File: config.mk
export PLATFORM = ihp-sg13g2
export DESIGN_NAME = chunked_borrow_select_subtractor
export DESIGN_NICKNAME = d
export VERILOG_FILES = /design/src/rtl/chunked_borrow_select_subtractor_pkg.sv /design/src/rtl/chunked_borrow_select_subtractor_ripple_subtractor.sv /design/src/rtl/chunked_borrow_select_subtractor.sv
export SDC_FILE = /design/constraint.sdc
export NUM_CORES = 1
export LEC_CHECK = 0
export BUFFER_PORTS_ARGS = -buffer_cell sg13g2_buf_4
export CAP_MARGIN = 20
export CORE_ASPECT_RATIO = 0.6
export CORE_MARGIN = 18
export CORE_UTILIZATION = 55
export CTS_BUF_LIST = sg13g2_buf_4 sg13g2_buf_8 sg13g2_buf_16
export CTS_CLUSTER_SIZE = 4
export DETAILED_ROUTE_END_ITERATION = 8
export PLACE_DENSITY = 0.78
export SLEW_MARGIN = 20
export SYNTH_ARGS = -nofsm -noshare
export SYNTH_HDL_FRONTEND = slang
export SYNTH_SLANG_ARGS = --single-unit
File: constraint.sdc
create_clock -name clk -period 1.8 [get_ports clk]
set_input_delay 0.36 -clock clk [delete_from_list [all_inputs] [get_ports clk]]
set_output_delay 0.36 -clock clk [all_outputs]
set_load 0.03 [all_outputs]
File: src/rtl/chunked_borrow_select_subtractor_pkg.sv
// Shared definitions for the chunked borrow-select subtractor: default
// geometry and the sequencing FSM state type.
package chunked_borrow_select_subtractor_pkg;

  localparam int DEF_WIDTH       = 4;
  localparam int DEF_CHUNKS      = 4;
  localparam int DEF_TOTAL_WIDTH = DEF_WIDTH * DEF_CHUNKS;

  typedef enum logic [1:0] {
    IDLE = 2'd0,
    RUN  = 2'd1,
    DONE = 2'd2
  } state_t;

endpackage

File: src/rtl/chunked_borrow_select_subtractor_ripple_subtractor.sv
// Gate-level WIDTH-bit ripple subtractor: diff = a - b - bin, with the
// borrow rippling from bit 0 upward. The chunked subtractor runs two of
// these side by side, one per possible borrow-in.
module ripple_subtractor
  import chunked_borrow_select_subtractor_pkg::*;
#(
  parameter int WIDTH = DEF_WIDTH
) (
  input  logic [WIDTH-1:0] a,
  input  logic [WIDTH-1:0] b,
  input  logic             bin,
  output logic [WIDTH-1:0] diff,
  output logic             bout
);

  logic [WIDTH:0] brw;

  assign brw[0] = bin;

  // Full-subtractor cell per bit: borrow out when a<b, or a==b with borrow in
  for (genvar i = 0; i < WIDTH; i++) begin : g_bit
    assign diff[i]    = a[i] ^ b[i] ^ brw[i];
    assign brw[i + 1] = (~a[i] & b[i]) | (~(a[i] ^ b[i]) & brw[i]);
  end

  assign bout = brw[WIDTH];

endmodule

File: src/rtl/chunked_borrow_select_subtractor.sv
// Multi-cycle wide subtractor: diff = a - b over WIDTH*CHUNKS bits, one
// chunk per clock, LSB chunk first. Each chunk is evaluated for both
// borrow-in values and the registered borrow of the previous chunk picks
// the result. Valid/ready handshake on both the operand and result side.
// Optional feature macro: SUB_FLAGS_EN adds zero and signed-overflow flags.
module chunked_borrow_select_subtractor
  import chunked_borrow_select_subtractor_pkg::*;
#(
  parameter int WIDTH  = DEF_WIDTH,
  parameter int CHUNKS = DEF_CHUNKS
) (
  input  logic                     clk,
  input  logic                     rst_n,
  input  logic                     in_valid,
  output logic                     in_ready,
  input  logic [WIDTH*CHUNKS-1:0]  a,
  input  logic [WIDTH*CHUNKS-1:0]  b,
  output logic                     out_valid,
  input  logic                     out_ready,
  output logic [WIDTH*CHUNKS-1:0]  diff,
  output logic                     bout
`ifdef SUB_FLAGS_EN
  ,
  output logic                     zero,
  output logic                     ovf
`endif
);

  localparam int TOTAL = WIDTH * CHUNKS;
  localparam int IDX_W = (CHUNKS > 1) ? $clog2(CHUNKS) : 1;
  localparam logic [IDX_W-1:0] LAST_IDX = IDX_W'(CHUNKS - 1);

  state_t             state;
  logic [TOTAL-1:0]   a_reg;
  logic [TOTAL-1:0]   b_reg;
  logic [IDX_W-1:0]   idx;
  logic               borrow;

  logic [WIDTH-1:0]   a_chunk;
  logic [WIDTH-1:0]   b_chunk;
  logic [WIDTH-1:0]   d0;
  logic [WIDTH-1:0]   d1;
  logic               bo0;
  logic               bo1;
  logic [WIDTH-1:0]   sel_diff;
  logic               sel_bout;
  logic [TOTAL-1:0]   diff_next;

  // Slice out the current chunk and merge the selected result into diff
  always_comb begin
    a_chunk   = a_reg[idx*WIDTH +: WIDTH];
    b_chunk   = b_reg[idx*WIDTH +: WIDTH];
    sel_diff  = borrow ? d1 : d0;
    sel_bout  = borrow ? bo1 : bo0;
    diff_next = diff;
    diff_next[idx*WIDTH +: WIDTH] = sel_diff;
  end

  ripple_subtractor #(.WIDTH(WIDTH)) u_sub_b0 (
    .a    (a_chunk),
    .b    (b_chunk),
    .bin  (1'b0),
    .diff (d0),
    .bout (bo0)
  );

  ripple_subtractor #(.WIDTH(WIDTH)) u_sub_b1 (
    .a    (a_chunk),
    .b    (b_chunk),
    .bin  (1'b1),
    .diff (d1),
    .bout (bo1)
  );

  // Sequencer: accept operands, walk the chunks LSB first, hold the result until taken
  always_ff @(posedge clk or negedge rst_n) begin
    if (!rst_n) begin
      state     <= IDLE;
      in_ready  <= 1'b1;
      out_valid <= 1'b0;
      diff      <= '0;
      bout      <= 1'b0;
      idx       <= '0;
      borrow    <= 1'b0;
      a_reg     <= '0;
      b_reg     <= '0;
    end else begin
      case (state)
        IDLE: begin
          if (in_valid && in_ready) begin
            a_reg    <= a;
            b_reg    <= b;
            diff     <= '0;
            bout     <= 1'b0;
            borrow   <= 1'b0;
            idx      <= '0;
            in_ready <= 1'b0;
            state    <= RUN;
          end
        end
        RUN: begin
          diff   <= diff_next;
          borrow <= sel_bout;
          if (idx == LAST_IDX) begin
            bout      <= sel_bout;
            out_valid <= 1'b1;
            state     <= DONE;
          end else begin
            idx <= idx + 1'b1;
          end
        end
        DONE: begin
          if (out_ready) begin
            out_valid <= 1'b0;
            in_ready  <= 1'b1;
            state     <= IDLE;
          end
        end
        default: begin
          state     <= IDLE;
          in_ready  <= 1'b1;
          out_valid <= 1'b0;
        end
      endcase
    end
  end

`ifdef SUB_FLAGS_EN
  // Result flags settle together with the last chunk of diff
  always_ff @(posedge clk or negedge rst_n) begin
    if (!rst_n) begin
      zero <= 1'b0;
      ovf  <= 1'b0;
    end else if (state == IDLE && in_valid && in_ready) begin
      zero <= 1'b0;
      ovf  <= 1'b0;
    end else if (state == RUN && idx == LAST_IDX) begin
      zero <= (diff_next == '0);
      ovf  <= (a_reg[TOTAL-1] != b_reg[TOTAL-1]) &&
              (diff_next[TOTAL-1] != a_reg[TOTAL-1]);
    end
  end
`endif

endmodule

======== Word level (Yosys, flattened, before mapping) ========
Index checks and enable logic that the tools add are counted.
Widths: inputs -> output; s select.
operators by class
  add/sub/neg operators ................... 2
  equal/unequal tests ..................... 7
  shift-type cells ........................ 4
  multiplexer cells ....................... 21
  bitwise gates (word level) .............. 37
  reduce and logical (&&, ||, !) cells .... 10
operators with widths
  operator                 number
  $neg 4->34               1
  $shift 4x34->16 const A  1
  $shiftx 4x34->16         1
  $pmux 16 s2              1
  $shiftx 16x5->4          2
  $bwmux 16                1
  $mux 16                  1
  $reduce_and 3->1         5
  $and 1x1->1              10
  $mux 2                   5
  $not 1->1                10
  $xor 1x1->1              10
  $ne 2x2->1 const B       4
  $or 1x1->1               7
  $mux 1                   6
  $pmux 1 s3               2
  $pmux 2 s3               1
  $eq 2x2->1 const B       2
  $mux 4                   1
  $pmux 1 s2               2
  $pmux 2 s2               1
  $reduce_and 2->1         2
  $add 2x1->2 const B      1
  $eq 2x1->1 const B       1
  other kinds (3)          3
word-level totals
  register bits after elaboration ......... 56
  word-level logic and storage cells ...... 90

======== Depth between registers and ports, before layout ========
Gate-level depths: netlist of the first run.
  depth in word-level cells ............... 13
  depth in mapped cells ................... 8
  mapped depth without buffers ............ 6

======== By module ========
A second synthesis of the first run with hierarchy kept.
second synthesis, totals
  cells, all modules ...................... 229
  area, all modules ....................... 5112.8 µm²
modules (own cells, without submodules)
  module                            instances  cells each  area an instance (µm²)  sequential area each (µm²)
  chunked_borrow_select_subtractor  1          179         4593.9                  2743.4
  ripple_subtractor                 2          25          259.5                   0.0

======== Least setup slack after synthesis of the first run ========
No wires, ideal clock.
  kind .................................... input port to flip-flop
  start ................................... input in_valid
  end ..................................... register b_reg[12]
  arrival time ............................ 1.208 ns
  data required time ...................... 1.678 ns
  setup slack ............................. 0.470 ns
  stages .................................. 6
  buffers on the path ..................... 2
  path through ............................ inv_1 -> nor3_1 -> and2_1 -> buf_1 -> buf_1 -> mux2_1
between the ends
  word-level cells in the longest chain between the ends .. 2
RTL lines
  what                               line                                    RTL
  from (decl)                        chunked_borrow_select_subtractor.sv:14  input logic in_valid,
  $logic_and 1x1->1                  chunked_borrow_select_subtractor.sv:90  if (in_valid && in_ready) begin
  $reduce_and 2->1 (no source line)  -
  to (signal assigned)               chunked_borrow_select_subtractor.sv:86  b_reg <= '0;
  to (signal assigned)               chunked_borrow_select_subtractor.sv:92  b_reg <= b;
  to (decl)                          chunked_borrow_select_subtractor.sv:35  logic [TOTAL-1:0] b_reg;
Every way passes these cells.
A chain may end at the register's enable or synchronous reset.

======== Final worst setup path of the first run ========
  start ................................... register idx[0]
  end ..................................... register diff[15]
between the ends
  word-level cells in the longest chain between the ends .. 13
  elaborated cells between the ends (all ways) .. 36
RTL lines
  what                                       line                                                                                                                RTL
  from (decl)                                chunked_borrow_select_subtractor.sv:36                                                                              logic [IDX_W-1:0] idx;
  from (signal assigned)                     chunked_borrow_select_subtractor.sv:109                                                                             idx <= idx + 1'b1;
  $shiftx 16x5->4, on equally long branches  chunked_borrow_select_subtractor.sv:51, chunked_borrow_select_subtractor.sv:52
  $not 1->1 or $xor 1x1->1 (tied branches)   chunked_borrow_select_subtractor_ripple_subtractor.sv:23, chunked_borrow_select_subtractor_ripple_subtractor.sv:22
  $and 1x1->1 or $not 1->1 (tied branches)   chunked_borrow_select_subtractor_ripple_subtractor.sv:23                                                            assign brw[i + 1] = (~a[i] & b[i]) | (~(a[i] ^ b[i]) & brw[i]);
  $or 1x1->1                                 chunked_borrow_select_subtractor_ripple_subtractor.sv:23
  $and 1x1->1                                chunked_borrow_select_subtractor_ripple_subtractor.sv:23
  $or 1x1->1                                 chunked_borrow_select_subtractor_ripple_subtractor.sv:23
  $and 1x1->1                                chunked_borrow_select_subtractor_ripple_subtractor.sv:23
  $or 1x1->1                                 chunked_borrow_select_subtractor_ripple_subtractor.sv:23
  $xor 1x1->1                                chunked_borrow_select_subtractor_ripple_subtractor.sv:22                                                            assign diff[i] = a[i] ^ b[i] ^ brw[i];
  $mux 4                                     chunked_borrow_select_subtractor.sv:53                                                                              sel_diff = borrow ? d1 : d0;
  $shiftx 4x34->16                           chunked_borrow_select_subtractor.sv:56                                                                              diff_next[idx*WIDTH +: WIDTH] = sel_diff;
  $bwmux 16 (*)                              chunked_borrow_select_subtractor.sv:56
  $pmux 16 s2 (*)                            chunked_borrow_select_subtractor.sv:88                                                                              case (state)
  to (signal assigned)                       chunked_borrow_select_subtractor.sv:102                                                                             diff <= diff_next;
  to (decl)                                  chunked_borrow_select_subtractor.sv:20                                                                              output logic [WIDTH*CHUNKS-1:0] diff,
Every way passes the cells marked *; elsewhere a longest branch is shown, timed or not.

==> impl_metrics.json, run 1 <==
{
  "cts.clk_slew.worst_paths_ps": 50,
  "synth-seq-area-share": 0.578,
  "fanout_violations": 0,
  "cts-root-buf": "buf_4",
  "dieHeight_um": 108,
  "area_growth_pct": 20.7,
  "cts_resized": 0,
  "grt_overflow_total": 0,
  "crit_type": "reg -> reg",
  "power.density_nw_per_um2": 901,
  "clock-sinks": 56,
  "hpwlAfterDp_um": 6540,
  "drv_cap": 0,
  "relSlewSlack": 0.879,
  "intPower_w": 0.00363,
  "fin_setup_tns_ps": 0,
  "gr-usage-metal4": 0,
  "hold_slack_ps": 290,
  "cts_tree": "done",
  "route.vias.total": 1818,
  "numCtsBuffers": 9,
  "slowest_stage": "dfrbpq_1",
  "metal3_usage": 0.131,
  "synth-seq-cells": 56,
  "syn-num-nets": 255,
  "insertion_delay_ps": 240,
  "status": "finished clean",
  "antenna_found_initial": 0,
  "die_area_um2": 16800,
  "comb_power_share": 0.385,
  "clock_skew_ps": 5.38,
  "min_path_type": "reg -> reg",
  "io_buffers": 54,
  "syn_area_per_cell_um2": 21.7,
  "end_kind": "register",
  "antenna_cells": 0,
  "ys_warn_count": 1,
  "grt_usage": 0.0718,
  "switching_share": 0.296,
  "grt_max_degree": 9,
  "hold_buffers": 0,
  "cp_max_fo": 8,
  "fillers": 373,
  "post-cts-setup-buffers": 0,
  "drv_slew": 0,
  "worstMarginPinSlew_ps": 304,
  "std_cell_rows": 18,
  "path_buf_inv": 0,
  "post-route-period-util": 0.878,
  "pwr-share-seq": 0.530,
  "synth.distinct_cells": 26,
  "ant_nets": 0,
  "place_congestion": 0.493,
  "p_leak_nw": 191,
  "start_util": 0.584,
  "final-setup-viol-count": 0,
  "synth_compound_area_frac": 0.0592,
  "remaining_drc_errors": 0,
  "startpoint_type": "register",
  "nets": 335,
  "cpLargestDelayFamily": "simple AND/OR/NAND/NOR gates",
  "fp.dieW_um": 156,
  "syn_inst": 219,
  "synth_xor_area_frac": 0.00917,
  "yosys-mux-area-fraction": 0.186,
  "routedWlPerCell_um": 27.6,
  "io_pins": 55,
  "synth_comb_area_leader": "multiplexers",
  "max_stage_delay_ps": 380,
  "cp.required_ps": 1930,
  "htreeDepth": 3,
  "routed_via_density": 6.12,
  "busiest_layer": "Metal2",
  "firstDrtPassIters": 4,
  "first_iter_violations": 76,
  "period_minus_slack_ps": 1580,
  "clkPwrFrac": 0.085,
  "routed_wl_um": 8190,
  "gr-usage-metal2": 0.160,
  "drive_gt1_frac": 0.232,
  "grt_pass1_vias": 2027,
  "yosys.area_share.simple": 0.138,
  "mappedNetlistArea_um2": 4750,
  "max_freq_mhz": 633,
  "arrival_ps": 1710,
  "nWellTaps": 0,
  "cts_max_path_buffers": 2,
  "grt_pass1_wl_um": 13100,
  "path_cells": "mux4_1 -> nand2b_1 -> nand4_1 -> a21oi_2 -> or4_1 -> nand3_1",
  "hold_violations": 0,
  "rsz0062_at_grt": "no",
  "core_um2": 8130,
  "vdd_drop_max_mv": 11.6,
  "synthFlopType": "dfrbpq_1",
  "p_sw_w": 0.00153
}
## path summary, 6_finish.rpt
check,startpoint,end,slack (ps),cells past startpoint
max in group asynchronous,rst_n,diff[8]$_DFFE_PN0P_,970,3
min,diff[8]$_DFFE_PN0P_,diff[8]$_DFFE_PN0P_,290,2
min in group asynchronous,rst_n,a_reg[1]$_DFFE_PN0P_,320,1
min reg2reg,diff[8]$_DFFE_PN0P_,diff[8]$_DFFE_PN0P_,290,2
max reg2reg,idx[0]$_DFFE_PN0P_,diff[15]$_DFFE_PN0P_,220,6
max,idx[0]$_DFFE_PN0P_,diff[15]$_DFFE_PN0P_,220,6
## worst min-delay path: stages (launching register included)
cell and delay [ps]:
dfrbpq_1 190, nand2_1 40, o21ai_1 40
## Yosys cell counts, types with 4 or more instances
cell	number	area (µm²)
dfrbpq_1	56	2740
mux2_1	32	581
nand2_1	28	203
o21ai_1	25	227
nor2b_1	10	90.7
nand2b_1	9	81.6
mux4_1	8	305
nor2_1	8	58.1
inv_1	7	38.1
buf_1	5	36.3
nand3_1	5	45.4
or4_1	4	58.1
## placed cells by master, fill, tap and decap left out
| cell | netlist | routed |
|---|---|---|
| buf_4 | 1 | 63 |
| nand3b_1 | 1 | 1 |
| buf_2 | 1 | 3 |
| nand2b_2 | 1 | 1 |
| nor3_1 | 3 | 3 |
| mux4_1 | 8 | 8 |
| nand2_1 | 28 | 28 |
| or4_1 | 4 | 4 |
| xnor2_1 | 3 | 3 |
| nand3_1 | 5 | 5 |
| a21oi_2 | 1 | 1 |
| nor2b_2 | 1 | 1 |
| a21oi_1 | 3 | 3 |
| o21ai_1 | 25 | 25 |
| or2_1 | 2 | 2 |
| and2_1 | 1 | 1 |
| nand4_1 | 2 | 2 |
| mux2_1 | 32 | 32 |
| nand2b_1 | 9 | 9 |
| nor2b_1 | 10 | 10 |
| nor2_1 | 8 | 8 |
| buf_1 | 5 | 20 |
| dfrbpq_1 | 56 | 56 |
| a21o_1 | 1 | 1 |
| inv_1 | 7 | 7 |
## power groups by stage
stage          sequential, W  combinational, W  clock [W]
2_1_floorplan        0.00281           0.00134          0
3_3_place_gp         0.00277           0.00194          0
3_5_place_dp         0.00277           0.00200          0
4_1_cts              0.00274           0.00201   0.000442
5_1_grt              0.00279           0.00220   0.000486
6_report             0.00274           0.00199   0.000438
## area by class of cell
cell class                 instances  area (µm²)  area share
timing repair buffer              77         956       0.167
inverter                           7        38.1     0.00665
clock buffer                       9         131      0.0228
multi-input combinational        148        1860       0.325
sequential                        56        2740       0.479
## layer usage
| metal | vias up | part of all wire | wire length (µm) |
|---|---|---|---|
| Metal1 | 981 | - | - |
| Metal2 | 814 | 0.47 | 3820 |
| Metal3 | 19 | 0.52 | 4250 |
| Metal4 | 4 | 0.011 | 88 |
| Metal5 | - | 0.0035 | 29 |
## metrics by stage
step | util | cells | worst slack [ps] | instance area [µm²] | total power, W
2_1_floorplan | - | 219 | 470 | 4750 | 0.00415
3_3_place_gp | 0.689 | 288 | 279 | 5600 | 0.00471
3_5_place_dp | 0.689 | 288 | 213 | 5600 | 0.00476
4_1_cts | 0.705 | 297 | 212 | 5730 | 0.00519
5_1_grt | 0.705 | 297 | 70.7 | 5730 | 0.00547
6_report | 0.705 | 297 | 219 | 5730 | 0.00517
## cell families after synthesis
| family | after synthesis |
|---|---|
| AO/OA/AOI/OAI | 30 |
| flip-flops | 56 |
| AND/OR/NAND/NOR | 75 |
| XOR/XNOR | 3 |
| multiplexers | 40 |
| buffers and inverters | 15 |
No activity file was read; power rests on OpenSTA's default activity.
==> inputs of run 2 (changes only) <==
--- a/config.mk
+++ b/config.mk
@@ -5,6 +5,7 @@
 export SDC_FILE = /design/constraint.sdc
 export NUM_CORES = 1
 export LEC_CHECK = 0
+export ABC_AREA = 1
 export BUFFER_PORTS_ARGS = -buffer_cell sg13g2_buf_4
 export CAP_MARGIN = 20
 export CORE_ASPECT_RATIO = 0.6
==> impl_metrics.json, run 2 <==
{
  "end_kind": "register",
  "dieHeight_um": 109,
  "grt_max_degree": 9,
  "period_minus_slack_ps": 1520,
  "min_path_type": "in -> reg",
  "clock_skew_ps": 4.27,
  "comb_power_share": 0.393,
  "synth-seq-cells": 56,
  "status": "finished clean",
  "clkPwrFrac": 0.086,
  "grt_overflow_total": 0,
  "fin_setup_tns_ps": 0,
  "area_growth_pct": 19.1,
  "finalPower_w": 0.00503,
  "ant_nets": 0,
  "startpoint_type": "register",
  "nets": 385,
  "io_pins": 55,
  "hpwlAfterDp_um": 7040,
  "pre_cts_ws_ps": 325,
  "syn-num-nets": 303,
  "antenna_cells": 0,
  "layout.cells.non_filler": 347,
  "switching_share": 0.318,
  "syn_inst": 267,
  "worst-r2r-setup-slack_ps": 280,
  "reg2reg_depth": 12,
  "fanout_violations": 0,
  "core_um2": 8200,
  "cts.clk_slew.worst_paths_ps": 50,
  "intPower_w": 0.00343,
  "cts_max_path_buffers": 2,
  "rr_startpoint": "idx[0]$_DFFE_PN0P_",
  "firstDrtPassIters": 4,
  "cts-root-buf": "buf_4",
  "hold_violations": 0,
  "final-setup-viol-count": 0,
  "drive_gt1_frac": 0.228,
  "grt_pass1_wl_um": 14300,
  "fp.dieW_um": 157,
  "htreeDepth": 3,
  "holdPathStages": 3,
  "drv_slew": 0,
  "place_congestion": 0.491,
  "first_iter_violations": 103,
  "arrival_ps": 1640,
  "post-route-period-util": 0.845,
  "clock-sinks": 56,
  "final.setup.worst_slack_ps": 278,
  "synth_commonest_cells": "dfrbpq_1 (56), nand2_1 (38), inv_1 (33), o21ai_1 (29), nor2_1 (25)",
  "antenna_found_initial": 0,
  "cts_resized": 0,
  "hold_slack_ps": 291,
  "start_util": 0.589,
  "synth_top_cells_by_area": "dfrbpq_1 (57%), mux2_1 (9.0%), nand2_1 (5.7%)",
  "pwr-share-seq": 0.522,
  "die_area_um2": 17000,
  "syn_area_per_cell_um2": 18.1,
  "insertion_delay_ps": 240,
  "r2r_end": "diff[7]$_DFFE_PN0P_",
  "route.vias.total": 1961,
  "layout_commonest_cell": "buf_4",
  "relSlewSlack": 0.908,
  "synth.most_common_cell": "dfrbpq_1",
  "cts_tree": "done",
  "max_freq_mhz": 657,
  "rsz0062_at_grt": "no",
  "vdd_drop_max_mv": 18.4,
  "final_cell_mix": "buf_4 (63), dfrbpq_1 (56), nand2_1 (38), inv_1 (33), o21ai_1 (29)",
  "power.density_nw_per_um2": 874,
  "cp_max_fo": 8,
  "hp-start": "b[5]",
  "dpl.cell_count": 338,
  "grt_usage": 0.0741,
  "post-cts-setup-buffers": 0,
  "nWellTaps": 0,
  "routedWlPerCell_um": 24.7,
  "synth_top_area_cell": "dfrbpq_1",
  "hold_buffers": 0,
  "mappedNetlistArea_um2": 4830,
  "synth.distinct_cells": 24,
  "synthFlopType": "dfrbpq_1",
  "routed_via_density": 5.65,
  "remaining_drc_errors": 0,
  "crit_type": "reg -> reg",
  "cp.required_ps": 1920,
  "worstMarginPinSlew_ps": 231,
  "p_sw_w": 0.00160,
  "ys_warn_count": 1,
  "grt_pass1_vias": 2269,
  "numCtsBuffers": 9,
  "io_buffers": 54,
  "routed_wl_um": 8570,
  "synth-seq-area-share": 0.568,
  "drv_cap": 0,
  "std_cell_rows": 18,
  "p_leak_nw": 193,
  "synth_top_area_frac": 0.568,
  "hold_end": "b_reg[5]$_DFFE_PN0P_"
}
[run 2: cells by family after synthesis]
logic type	Yosys count	synth area share
buffers and inverters	43	0.0767
and+or+nand+nor	92	0.156
xor gates and xnor gates	7	0.0210
AOI/OAI and AO/OA	45	0.0875
muxes	24	0.0902
DFF	56	0.568
[run 2: cell type report]
class / instances / area (µm²)
sequential: 56 / 2740
inverter: 35 / 198
timing repair buffer: 79 / 965
clock buffer: 9 / 131
multi-input combinational: 168 / 1710
fill: 388 / 2450
[run 2: worst max-delay path by stage]
| stage | start | cells past startpoint | slack, ps | to |
|---|---|---|---|---|
| global route | idx[0]$_DFFE_PN0P_ | 14 | 140 | diff[7]$_DFFE_PN0P_ |
| detailed placement | idx[0]$_DFFE_PN0P_ | 12 | 330 | diff[7]$_DFFE_PN0P_ |
| global placement | idx[0]$_DFFE_PN0P_ | 11 | 390 | diff[15]$_DFFE_PN0P_ |
| finish | idx[0]$_DFFE_PN0P_ | 12 | 280 | diff[7]$_DFFE_PN0P_ |
| floorplan | idx[0]$_DFFE_PN0P_ | 12 | 560 | diff[11]$_DFFE_PN0P_ |
| CTS | idx[0]$_DFFE_PN0P_ | 12 | 300 | diff[7]$_DFFE_PN0P_ |
[run 2: power by group through the flow]
stage | Clock [W] | Combinational [W] | Sequential (W)
after floorplan | 0 | 0.00147 | 0.00266
after global placement | 0 | 0.00193 | 0.00265
after detailed placement | 0 | 0.00197 | 0.00265
after CTS | 0.000439 | 0.00198 | 0.00263
after global routing | 0.000487 | 0.00221 | 0.00266
final | 0.000431 | 0.00197 | 0.00262
[run 2: through the flow]
step	utilization	area [µm²]
6_report	0.702	5750
4_1_cts	0.702	5750
5_1_grt	0.702	5750
2_1_floorplan	-	4830
3_3_place_gp	0.686	5620
3_5_place_dp	0.686	5620
[run 2: layer usage]
metal / track usage / wire length (µm) / part of all wire / vias to the layer above
Metal4: 0.000785 / 77 / 0.0090 / 0
Metal5: 0 / 0 / 0 / -
Metal3: 0.141 / 4540 / 0.53 / 16
Metal1: - / - / - / 1067
Metal2: 0.155 / 3960 / 0.46 / 878
[run 2: critical path, stage by stage (launching register included)]
cell	delay [ps]
dfrbpq_1	230
buf_1	200
nor2_1	100
nor3_2	130
nor2_2	60
or2_1	130
nand2_2	50
nand2_1	60
nand2_2	50
nand2_2	50
nand2_2	40
xor2_1	220
o21ai_1	100
==> inputs of run 3 (changes only) <==
--- a/config.mk
+++ b/config.mk
@@ -10,11 +10,11 @@
 export CAP_MARGIN = 20
 export CORE_ASPECT_RATIO = 0.6
 export CORE_MARGIN = 18
-export CORE_UTILIZATION = 55
+export CORE_UTILIZATION = 50
 export CTS_BUF_LIST = sg13g2_buf_4 sg13g2_buf_8 sg13g2_buf_16
 export CTS_CLUSTER_SIZE = 4
 export DETAILED_ROUTE_END_ITERATION = 8
-export PLACE_DENSITY = 0.78
+export PLACE_DENSITY = 0.75
 export SLEW_MARGIN = 20
 export SYNTH_ARGS = -nofsm -noshare
 export SYNTH_HDL_FRONTEND = slang
==> constraint.sdc (replaced) <==
create_clock -name clk -period 1.3 [get_ports clk]
set_input_delay 0.26 -clock clk [delete_from_list [all_inputs] [get_ports clk]]
set_output_delay 0.26 -clock clk [all_outputs]
set_load 0.03 [all_outputs]
==> impl_metrics.json, run 3 (synthesis results as in run 2) <==
{
  "routed_wl_um": 8670,
  "p_sw_w": 0.00246,
  "power.density_nw_per_um2": 1260,
  "fanout_violations": 0,
  "crit_type": "reg -> reg",
  "dieHeight_um": 112,
  "grt_pass1_vias": 2253,
  "cp_max_fo": 7,
  "htreeDepth": 3,
  "die_area_um2": 18300,
  "status": "finished, violations left",
  "post-route-period-util": 1.07,
  "routed_via_density": 5.54,
  "fin_setup_tns_ps": -682,
  "pwr-share-seq": 0.483,
  "insertion_delay_ps": 240,
  "antenna_found_initial": 0,
  "std_cell_rows": 19,
  "comb_power_share": 0.437,
  "grt_max_degree": 9,
  "core_um2": 9070,
  "grt_usage": 0.0689,
  "grt_pass1_wl_um": 14000,
  "cts.clk_slew.worst_paths_ps": 50,
  "reg2reg_depth": 14,
  "drv_cap": 0,
  "antenna_cells": 0,
  "layout_commonest_cell": "buf_4",
  "max_freq_mhz": 720,
  "vdd_drop_max_mv": 8.71,
  "cp.required_ps": 1420,
  "final.setup.worst_slack_ps": -88.7,
  "worstMarginPinSlew_ps": 245,
  "drv_slew": 0,
  "end_kind": "register",
  "min_path_type": "in -> reg",
  "final-seq-area_um2": 2750,
  "period_minus_slack_ps": 1390,
  "final-setup-viol-count": 9,
  "switching_share": 0.327,
  "relSlewSlack": 0.902,
  "violations": "negative setup slack",
  "nets": 402,
  "io_buffers": 54,
  "cts_tree": "done",
  "cts-root-buf": "buf_4",
  "arrival_ps": 1510,
  "grt_overflow_total": 0,
  "holdPathStages": 3,
  "fillers": 449,
  "ant_nets": 0,
  "numCtsBuffers": 9,
  "route.vias.total": 2018,
  "nWellTaps": 0,
  "dpl.cell_count": 341,
  "startpoint_type": "register",
  "clock_skew_ps": 6.62,
  "place_congestion": 0.496,
  "firstDrtPassIters": 4,
  "final_cell_mix": "buf_4 (63), dfrbpq_1 (54), buf_1 (32), inv_1 (31)",
  "remaining_drc_errors": 0,
  "routedWlPerCell_um": 23.8,
  "first_iter_violations": 98,
  "fp.dieW_um": 163,
  "clock-sinks": 56,
  "clkPwrFrac": 0.080,
  "cts_max_path_buffers": 2,
  "start_util": 0.533,
  "layout.cells.non_filler": 364,
  "p_leak_nw": 236,
  "area_growth_pct": 23.7,
  "intPower_w": 0.00506,
  "hold_violations": 0,
  "hpwlAfterDp_um": 6840,
  "multi_input_area_um2": 1760,
  "io_pins": 55,
  "rsz0062_at_grt": "yes",
  "drive_gt1_frac": 0.288
}
==> run 3: changes by cell type in the layout (fill, tap and decap cells not counted), moves of 3 or more <==
cell     delta
buf_1       +7
buf_2       +8
nand2_1     -9
nand2_2     +9
nor2_1      -3
nor2_2      +3
==> run 3: timing repair <==
action / in CTS / in global routing
hold buffers: 0 / 0
endpoints found under the setup margin: 15 / 17
pin swaps: 5 / 8
gates resized for setup: 5 / 11
setup buffers: 14 / 3
==> run 3: per-stage QoR <==
step	power (W)	hold WS (ps)	worst slack [ps]	instance area [µm²]	utilization
after global routing	0.00799	170	-211	5970	0.659
after floorplan	0.00572	269	57.1	4830	-
final	0.00752	196	-88.7	5970	0.659
after CTS	0.00733	182	-52.0	5930	0.654
after detailed placement	0.00655	285	-132	5690	0.627
after global placement	0.00648	284	-27.0	5690	0.627
==> run 3: layer usage <==
| layer | wire [µm] | global-route usage | vias up |
|---|---|---|---|
| Metal5 | 0 | 0 | - |
| Metal4 | 109 | 0 | 0 |
| Metal3 | 4320 | 0.125 | 25 |
| Metal2 | 4240 | 0.154 | 893 |
| Metal1 | - | - | 1100 |
==> run 3: power groups by stage <==
| stage | sequential [W] | combinational [W] | clock, W |
|---|---|---|---|
| finish | 0.00363 | 0.00328 | 0.000604 |
| global route | 0.00369 | 0.00363 | 0.000675 |
| CTS | 0.00364 | 0.00307 | 0.000619 |
| detailed placement | 0.00366 | 0.00289 | 0 |
| global placement | 0.00365 | 0.00283 | 0 |
| floorplan | 0.00369 | 0.00203 | 0 |
==> run 3: final timing paths <==
| check | from | endpoint | slack, ps |
|---|---|---|---|
| max | idx[0]$_DFFE_PN0P_ | diff[3]$_DFFE_PN0P_ | -90 |
| min | a[4] | a_reg[4]$_DFFE_PN0P_ | 200 |
| max reg2reg | idx[0]$_DFFE_PN0P_ | diff[3]$_DFFE_PN0P_ | -90 |
| min reg2reg | a_reg[15]$_DFFE_PN0P_ | a_reg[15]$_DFFE_PN0P_ | 300 |
| max in group asynchronous | rst_n | a_reg[6]$_DFFE_PN0P_ | 660 |
| min in group asynchronous | rst_n | diff[6]$_DFFE_PN0P_ | 230 |
==> run 3: worst max-delay path, stage by stage, from the launching register on <==
cell and delay [ps]:
dfrbpq_2 230, buf_8 100, nand2_2 70, nor2_1 70, nor2_1 40, nand2_1 50
nand2_1 70, nand2_1 60, nand2_2 60, nand2_1 60, nand2_2 70, nand2_2 40
nand2_2 50, xor2_1 190, o21ai_1 110
==> run 3: layout make-up <==
cell class / instances / share of cell area
Clock buffer: 9 / 0.0219
Inverter: 35 / 0.0337
Multi-Input combinational cell: 168 / 0.294
Sequential cell: 56 / 0.460
Timing Repair Buffer: 96 / 0.190
